<file path="config.mk">
export PLATFORM = ihp-sg13g2
export DESIGN_NAME = gascon_perm_core_flat
export DESIGN_NICKNAME = d
export VERILOG_FILES = /design/src/rtl/gascon_pkg.sv /design/src/rtl/gascon_perm_if.sv /design/src/rtl/gascon_round.sv /design/src/rtl/gascon_perm_core.sv /design/src/flat_wrapper.sv
export SDC_FILE = /design/constraint.sdc
export NUM_CORES = 2
export LEC_CHECK = 0
export ABC_CLOCK_PERIOD_IN_PS = 1500
export CAP_MARGIN = 20
export CORE_MARGIN = 20
export CORE_UTILIZATION = 53
export DETAILED_ROUTE_END_ITERATION = 16
export DONT_BUFFER_PORTS = 1
export PLACE_DENSITY = 0.77
export SKIP_CTS_REPAIR_TIMING = 1
export SLEW_MARGIN = 20
export SYNTH_ARGS = -nofsm -noshare
export SYNTH_HDL_FRONTEND = slang
export SYNTH_SLANG_ARGS = --single-unit
</file>
<file path="constraint.sdc">
create_clock -name clk -period 1.5 [get_ports clk]
set_input_delay 0.225 -clock clk [delete_from_list [all_inputs] [get_ports clk]]
set_output_delay 0.225 -clock clk [all_outputs]
set_load 0.05 [all_outputs]
</file>
<file path="src/rtl/gascon_pkg.sv">
// Shared GASCON definitions: round constant, rotation tables, FSM state type.
// Rotation tables cover NW=5 (GASCON-320) and NW=9 (GASCON-576).
package gascon_pkg;

  localparam int ROUNDS_MAX = 12;

  typedef enum logic [1:0] {
    IDLE = 2'd0,
    RUN  = 2'd1,
    DONE = 2'd2
  } gascon_state_e;

  localparam int unsigned ROT5_A [5] = '{19, 61, 1, 10, 7};
  localparam int unsigned ROT5_B [5] = '{28, 38, 6, 17, 40};
  localparam int unsigned ROT9_A [9] = '{19, 61, 1, 10, 7, 31, 53, 9, 43};
  localparam int unsigned ROT9_B [9] = '{28, 38, 6, 17, 40, 26, 58, 46, 50};

  function automatic logic [7:0] rc(input logic [3:0] i);
    return {4'hF - i, i};
  endfunction

  function automatic int unsigned rot_a(input int nw, input int w);
    return (nw == 5) ? ROT5_A[w % 5] : ROT9_A[w % 9];
  endfunction

  function automatic int unsigned rot_b(input int nw, input int w);
    return (nw == 5) ? ROT5_B[w % 5] : ROT9_B[w % 9];
  endfunction

  function automatic logic [63:0] rotr64(input logic [63:0] x, input int unsigned n);
    return (x >> n) | (x << (64 - n));
  endfunction

endpackage

</file>
<file path="src/rtl/gascon_perm_if.sv">
// Job/result handshake bundle between the CryptoCore FSM (master) and the
// GASCON permutation core (slave).
interface gascon_perm_if #(
  parameter int NW = 5
);
  logic              in_valid;
  logic              in_ready;
  logic [64*NW-1:0]  state_in;
  logic [3:0]        rounds_in;
  logic              out_valid;
  logic              out_ready;
  logic [64*NW-1:0]  state_out;
  logic              busy;

  modport master (
    output in_valid, state_in, rounds_in, out_ready,
    input  in_ready, out_valid, state_out, busy
  );

  modport slave (
    input  in_valid, state_in, rounds_in, out_ready,
    output in_ready, out_valid, state_out, busy
  );
endinterface

</file>
<file path="src/rtl/gascon_round.sv">
// One combinational GASCON round: constant addition, NW-word chi-style
// S-box layer, per-word double-rotation linear layer.
module gascon_round
  import gascon_pkg::*;
#(
  parameter int NW = 5
) (
  input  logic [3:0]       idx,
  input  logic [64*NW-1:0] state_in,
  output logic [64*NW-1:0] state_out
);

  localparam int MID = NW / 2;

  logic [63:0] x_c [NW];
  logic [63:0] x_m [NW];
  logic [63:0] x_t [NW];
  logic [63:0] x_s [NW];

  // Every layer reads only the previous layer's array, so the word loops
  // are order independent and map directly onto parallel XOR/AND logic.
  always_comb begin
    for (int w = 0; w < NW; w++) begin
      x_c[w] = state_in[64*w +: 64];
    end
    x_c[MID] = x_c[MID] ^ {56'd0, rc(idx)};

    for (int w = 0; w < NW; w++) begin
      x_m[w] = (w % 2 == 0) ? (x_c[w] ^ x_c[(w + NW - 1) % NW]) : x_c[w];
    end

    for (int w = 0; w < NW; w++) begin
      x_t[w] = x_m[w] ^ (~x_m[(w + 1) % NW] & x_m[(w + 2) % NW]);
    end

    for (int w = 0; w < NW; w++) begin
      x_s[w] = (w % 2 == 1) ? (x_t[w] ^ x_t[(w + NW - 1) % NW]) : x_t[w];
    end
    x_s[MID] = ~x_s[MID];

    state_out = '0;
    for (int w = 0; w < NW; w++) begin
      state_out[64*w +: 64] = x_s[w]
                            ^ rotr64(x_s[w], rot_a(NW, w))
                            ^ rotr64(x_s[w], rot_b(NW, w));
    end
  end

endmodule

</file>
<file path="src/rtl/gascon_perm_core.sv">
// Iterative GASCON permutation core, UNROLL rounds per clock, valid/ready both sides.
// Build option GASCON_CLEAR_ON_READ_EN: zero the state register when the result is taken.
module gascon_perm_core
  import gascon_pkg::*;
#(
  parameter int NW     = 5,
  parameter int UNROLL = 1
) (
  input logic           clk,
  input logic           rst_n,
  gascon_perm_if.slave  bus
);

  localparam int W = 64 * NW;

  gascon_state_e  state_q, state_d;
  logic [3:0]     idx_q, idx_d;
  logic [W-1:0]   st_q, st_d;
  logic [W-1:0]   run_result;
  logic [3:0]     rounds_clamped;
  logic [5:0]     idx_sum;
  logic [3:0]     idx_adv;

  assign rounds_clamped = (bus.rounds_in > 4'(ROUNDS_MAX)) ? 4'(ROUNDS_MAX) : bus.rounds_in;
  assign idx_sum        = {2'b00, idx_q} + 6'(UNROLL);
  assign idx_adv        = (idx_sum >= 6'(ROUNDS_MAX)) ? 4'(ROUNDS_MAX) : idx_sum[3:0];

  // Stages whose round index runs past the last round pass their input
  // straight through, so a short final step leaves the state untouched.
  for (genvar u = 0; u < UNROLL; u++) begin : g_stage
    logic [W-1:0] din;
    logic [W-1:0] rnd;
    logic [W-1:0] dout;
    logic [5:0]   ridx;

    assign ridx = {2'b00, idx_q} + 6'(u);

    if (u == 0) begin : g_first
      assign din = st_q;
    end else begin : g_next
      assign din = g_stage[u-1].dout;
    end

    gascon_round #(.NW(NW)) u_round (
      .idx       (ridx[3:0]),
      .state_in  (din),
      .state_out (rnd)
    );

    assign dout = (ridx < 6'(ROUNDS_MAX)) ? rnd : din;
  end

  assign run_result = g_stage[UNROLL-1].dout;

  always_ff @(posedge clk or negedge rst_n) begin
    if (!rst_n) begin
      state_q <= IDLE;
      idx_q   <= '0;
      st_q    <= '0;
    end else begin
      state_q <= state_d;
      idx_q   <= idx_d;
      st_q    <= st_d;
    end
  end

  always_comb begin
    state_d = state_q;
    idx_d   = idx_q;
    st_d    = st_q;
    case (state_q)
      IDLE: begin
        if (bus.in_valid) begin
          st_d    = bus.state_in;
          idx_d   = 4'(ROUNDS_MAX) - rounds_clamped;
          state_d = (rounds_clamped == 4'd0) ? DONE : RUN;
        end
      end
      RUN: begin
        st_d  = run_result;
        idx_d = idx_adv;
        if (idx_adv == 4'(ROUNDS_MAX)) begin
          state_d = DONE;
        end
      end
      DONE: begin
        if (bus.out_ready) begin
          state_d = IDLE;
`ifdef GASCON_CLEAR_ON_READ_EN
          st_d    = '0;
`endif
        end
      end
      default: state_d = IDLE;
    endcase
  end

  assign bus.in_ready  = (state_q == IDLE);
  assign bus.busy      = (state_q == RUN);
  assign bus.out_valid = (state_q == DONE);
  assign bus.state_out = st_q;

endmodule

</file>
<file path="src/flat_wrapper.sv">
// flat-port wrapper written by rule: the top's interface ports become plain ports
module gascon_perm_core_flat import gascon_pkg::*;
#(
  parameter int NW     = 5,
  parameter int UNROLL = 1
)
  (clk, rst_n, bus_in_valid, bus_state_in, bus_rounds_in, bus_out_ready, bus_in_ready, bus_out_valid, bus_state_out, bus_busy);
  gascon_perm_if #(.NW(NW)) bus_i ();
  input logic clk;
  input logic rst_n;
  input wire logic [$bits(bus_i.in_valid)-1:0] bus_in_valid;
  input wire logic [$bits(bus_i.state_in)-1:0] bus_state_in;
  input wire logic [$bits(bus_i.rounds_in)-1:0] bus_rounds_in;
  input wire logic [$bits(bus_i.out_ready)-1:0] bus_out_ready;
  output wire logic [$bits(bus_i.in_ready)-1:0] bus_in_ready;
  output wire logic [$bits(bus_i.out_valid)-1:0] bus_out_valid;
  output wire logic [$bits(bus_i.state_out)-1:0] bus_state_out;
  output wire logic [$bits(bus_i.busy)-1:0] bus_busy;
  assign bus_i.in_valid = bus_in_valid;
  assign bus_i.state_in = bus_state_in;
  assign bus_i.rounds_in = bus_rounds_in;
  assign bus_i.out_ready = bus_out_ready;
  assign bus_in_ready = bus_i.in_ready;
  assign bus_out_valid = bus_i.out_valid;
  assign bus_state_out = bus_i.state_out;
  assign bus_busy = bus_i.busy;
  gascon_perm_core #(.NW(NW), .UNROLL(UNROLL)) u_core (.clk(clk), .rst_n(rst_n), .bus(bus_i));
endmodule
</file>
Yosys cells after proc, flatten, opt, wreduce, memory -nomap -nowiden

Index checks and enable logic that the tools add are counted.
Widths: inputs -> output; s select.

Bits in registers: 326
Bits of input ports: 328
Output and inout bits: 323
Word-level logic and storage cells: 76

$add $sub $neg: 3
Order comparisons: 3
Equality and inequality tests: 7
Multiplexer cells: 12
Bitwise gates (word level): 42
Reductions and logical operators: 6

Operators by type and width:

| operator            | number |
|---|---|
| $xor 64x64->64      | 20 |
| $mux 320            | 2 |
| $pmux 320 s2        | 1 |
| $not 64->64         | 6 |
| $and 64x64->64      | 5 |
| $or 24x64->64       | 1 |
| $or 26x64->64       | 1 |
| $or 3x64->64        | 1 |
| $or 36x64->64       | 1 |
| $or 45x64->64       | 1 |
| $or 47x64->64       | 1 |
| $or 54x64->64       | 1 |
| $or 57x64->64       | 1 |
| $or 58x64->64       | 1 |
| $or 63x64->64       | 1 |
| $xor 64x8->64       | 1 |
| $mux 4              | 3 |
| $mux 2              | 4 |
| $pmux 4 s2          | 1 |
| $sub 4x4->4 const A | 2 |
| $ge 6x4->1 const B  | 1 |
| $pmux 2 s3          | 1 |
| $reduce_and 3->1    | 2 |
| $add 4x1->5 const B | 1 |
| 11 further kinds    | 13 |

Longest topological paths before layout

Depth after elaboration: 12
Depth in mapped cells: 10
Mapped depth without buffers: 7

Hierarchy

From an unflattened synthesis, not the netlist that was laid out.

Cell total of the unflattened synthesis: 2924
Area total of the unflattened synthesis: 52261.8 sq um

Modules (own cells, without submodules):

| module           | instances | cells an instance | area each (sq um) |
|---|---|---|---|
| gascon_perm_core | 1         | 1082              | 29981.1 |
| gascon_round     | 1         | 1842              | 22280.8 |

Worst setup path before layout

OpenSTA, ideal clock, no wires.

Path type: register -> register
From: register u_core.st_q[134], in the netlist u_core.bus.state_out[134]
To: register u_core.st_q[134], in the netlist u_core.bus.state_out[134]
Arrival time: 1334 ps
Required time: 1380 ps
Path slack: 47 ps
Stages on the path, launching flop included: 8
Buffers on the path: 0
Period minus slack after synthesis: 1453 ps
Path through: dfrbpq_1 xor2_1 xor2_1 xnor2_1 xor2_1 xnor2_1 a221oi_1 a21o_1

Word-level cells in the longest chain between the ends: 8

Ends and longest elaborated chain:

| element                | RTL line               | text |
|---|---|---|
| start, declared        | gascon_perm_core.sv:18 | `logic [W-1:0] st_q, st_d;` |
| start signal, assigned | gascon_perm_core.sv:63 | `st_q <= st_d;` |
| $xor 64x8->64          | gascon_round.sv:26     | `x_c[MID] = x_c[MID] ^ {56'd0, rc(idx)};` |
| $xor 64x64->64         | gascon_round.sv:29     | `x_m[w] = (w % 2 == 0) ? (x_c[w] ^ x_c[(w + NW - 1) % NW]) : x_c[w];` |
| $xor 64x64->64         | gascon_round.sv:33     | `x_t[w] = x_m[w] ^ (~x_m[(w + 1) % NW] & x_m[(w + 2) % NW]);` |
| $not 64->64            | gascon_round.sv:39     | `x_s[MID] = ~x_s[MID];` |
| $xor 64x64->64         | gascon_round.sv:44     | `^ rotr64(x_s[w], rot_a(NW, w))` |
| $xor 64x64->64         | gascon_round.sv:45     | `^ rotr64(x_s[w], rot_b(NW, w));` |
| $mux 320               | gascon_perm_core.sv:50 | `assign dout = (ridx < 6'(ROUNDS_MAX)) ? rnd : din;` |
| $pmux 320 s2           | gascon_perm_core.sv:71 | `case (state_q)` |

No other way between the ends. The select of a mux whose other input is x is not followed.
A chain may end at the register's enable or synchronous reset.

Worst setup path after layout

From: register u_core.st_q[121], in the netlist u_core.bus.state_out[121]
To: register u_core.st_q[306], in the netlist u_core.bus.state_out[306]

Word-level cells in the longest chain between the ends: 7

Ends and longest elaborated chain:

| element        | RTL line               | text |
|---|---|---|
| $and 64x64->64 | gascon_round.sv:33     |  |
| $xor 64x64->64 | gascon_round.sv:33     |  |
| $or 57x64->64  | gascon_pkg.sv:31       | `return (x >> n) \| (x << (64 - n));` |
| $xor 64x64->64 | gascon_round.sv:44     |  |
| $xor 64x64->64 | gascon_round.sv:45     |  |
| $mux 320       | gascon_perm_core.sv:50 |  |
| $pmux 320 s2   | gascon_perm_core.sv:71 |  |

No other way between the ends. The select of a mux whose other input is x is not followed.

==> qor.txt <==
Reg clk slew, reported paths = 0.03 ns
failing checks = negative setup slack
Worst Hold Slack = 0.0624 ns
setup repair after global routing missed its margin = yes
Placement Setup Slack = -0.247 ns
Crit Reg-Reg Startpoint = u_core.bus.state_out[121]
global-route wire length before repair = 266 mm
relative slew slack = 57.4%
Critical Path End Type = flop
Tap Count = 0
status = finished with violations
Synth Flop Type = dfrbpq_1
largest net degree at the start of global routing = 327
routed vias = 32,300
Cells after Synth = 3,523
final WL = 213 mm
final setup margin = -0.178 ns
layout cell share with drive strength beyond 1 = 16.0%
final antenna-violating net count = 0
Reg2Reg Depth = 7
number of distinct library cells after synthesis = 25
P&R area growth vs syn = 22.5%
HPWL after DPL = 171 mm
arrival time worst endpoint = 1.85 ns
placeable core area = 97,700 um2
Hold Path Class = in -> reg
number of global-route vias before repair = 28,100
Yosys top cell by area = dfrbpq_1
Worst Hold Path EP = u_core.state_q[0]
Mapped Nets = 3,851
peak fanout along the critical path = 6
Placer Congestion = 0.710
Die ar. = 127,000 um2
Metal2 wire length = 77.4 mm
number of remaining DRC errors = 0
CTS Sinks = 326
initial antenna violation count = 0
critical path required time = 1.67 ns
post-synthesis sequential area ratio = 30.2%
hold path cells = 2
final hold violation count = 0
Worst-Skew Late Latency = 0.29 ns
H-tree levels = 3
IO buf count = 0
overall routing resource usage = 19.8%
Critical Setup Path Class = reg -> reg
antenna cells = 0
FF+latch count, synth = 326
crit path time final = 1.68 ns
Starting Density = 54.1%
routed len/inst = 47.5 um
initial DRC count = 4,483
Startpoint Class = flop
layout net count = 4,792
First-pass DRT Iterations = 5
maxcap violations = 0
Die X = 356 um
ranking of synthesized cells by area = dfrbpq_1, xnor2_1, a221oi_1
count leader, synth = xnor2_1
highest clock rate = 0.596 GHz
reg2reg setup slack = -0.18 ns
Die Y = 356 um
Max Root-Sink Buffers = 3
period utilization = 112%
worst r2r dst = u_core.bus.state_out[306]
FP Rows = 82
TritonCTS Buffers = 50
Commonest cells post-synth = xnor2_1, buf_1, nand2_1, dfrbpq_1
CTS tree = built
skew final = 0.00735 ns
hold path startpoint = bus_out_ready
top cell type's share of synthesized area = 30.2%
Post-Syn Area = 52,900 um2
WL Metal3 = 103 mm
average size of a mapped cell = 15.0 um2
GRT Residual Overflow = 0
Finished Cell Area = 64,800 um2
max-fanout violation count = 0
final setup vio count = 83
Root Buffer Master = buf_16
fin. max-slew vios = 0
vias per cell = 7.22
area post-placement = 57,500 um2
Worst-Margin Slew = 1.07 ns
Metal4 wire length = 25.3 mm
IO Pins = 651
YS warnings = 1
registers in the layout, indices dropped and copies added, names as in the netlist:
register              flops
u_core.bus.state_out    320
u_core.idx_q              4
u_core.state_q            2
per-stage QoR:
stage / util, % / TNS, ns / cells
after floorplan: - / 0 / 3523
after global placement: 58.8 / -4.06 / 4044
after detailed placement: 58.8 / -6.54 / 4045
after CTS: 61.4 / -10.09 / 4103
after global routing: 66.3 / -40.34 / 4470
final: 66.3 / -2.88 / 4470
worst max-delay path, stage by stage (launching register included):
cell and delay (ns):
dfrbpq_2 0.21, o21ai_1 0.14, xnor2_1 0.20, buf_4 0.18, xor2_1 0.28, xnor2_1 0.24
a221oi_1 0.21, a21o_1 0.11
metal layers:
layer | share of wire, % | global-route usage (%)
Metal2 | 36 | 38.6
Metal3 | 49 | 37.1
Metal4 | 12 | 2.26
Metal5 | 3.0 | 1.23
cells in the final DEF (no fill, tap or decap), drive strengths merged:
| cell | count |
|---|---|
| inv | 11 |
| nand3 | 14 |
| nor2b | 140 |
| xnor2 | 852 |
| nor4 | 1 |
| and2 | 47 |
| a21oi | 53 |
| xor2 | 245 |
| a21o | 321 |
| a22oi | 1 |
| nor2 | 17 |
| buf | 1457 |
| nand2b | 47 |
| or4 | 1 |
| dfrbpq | 326 |
| o21ai | 86 |
| nor3 | 111 |
| mux2 | 6 |
| nand2 | 397 |
| or2 | 16 |
| a221oi | 321 |
cell families after synthesis:
| group | synth area share (%) |
|---|---|
| buffers and inverters | 8.35 |
| multiplexers | 0.206 |
| AND/OR/NAND/NOR | 12.2 |
| flip-flops | 30.2 |
| AO/OA/AOI/OAI | 18.9 |
| XOR/XNOR | 30.1 |
final cells by class:
| type | instances | area (um2) |
|---|---|---|
| Inverter | 10 | 54.4 |
| Clock inverter | 1 | 7.26 |
| Timing Repair Buffer | 1400 | 13200 |
| Clock buffer | 57 | 2590 |
| Sequential cell | 326 | 16200 |
| Multi-Input combinational cell | 2676 | 32700 |
| Fill cell | 4474 | 33000 |
how the worst max path moves through the flow:
stage / depth (start not counted) / slack [ns] / start / endpoint
final: 7 / -0.18 / u_core.bus.state_out[121] / u_core.bus.state_out[306]
after global routing: 0 / -0.34 / rst_n / u_core.bus.state_out[231]
after CTS: 7 / -0.25 / u_core.bus.state_out[111] / u_core.bus.state_out[229]
after detailed placement: 7 / -0.25 / u_core.bus.state_out[111] / u_core.bus.state_out[229]
after global placement: 7 / -0.23 / u_core.bus.state_out[111] / u_core.bus.state_out[229]
after floorplan: 7 / 0.05 / u_core.bus.state_out[134] / u_core.bus.state_out[134]
Power is not shown: default switching activity piles up to over one toggle a cycle in this logic, so the estimate is an artifact.
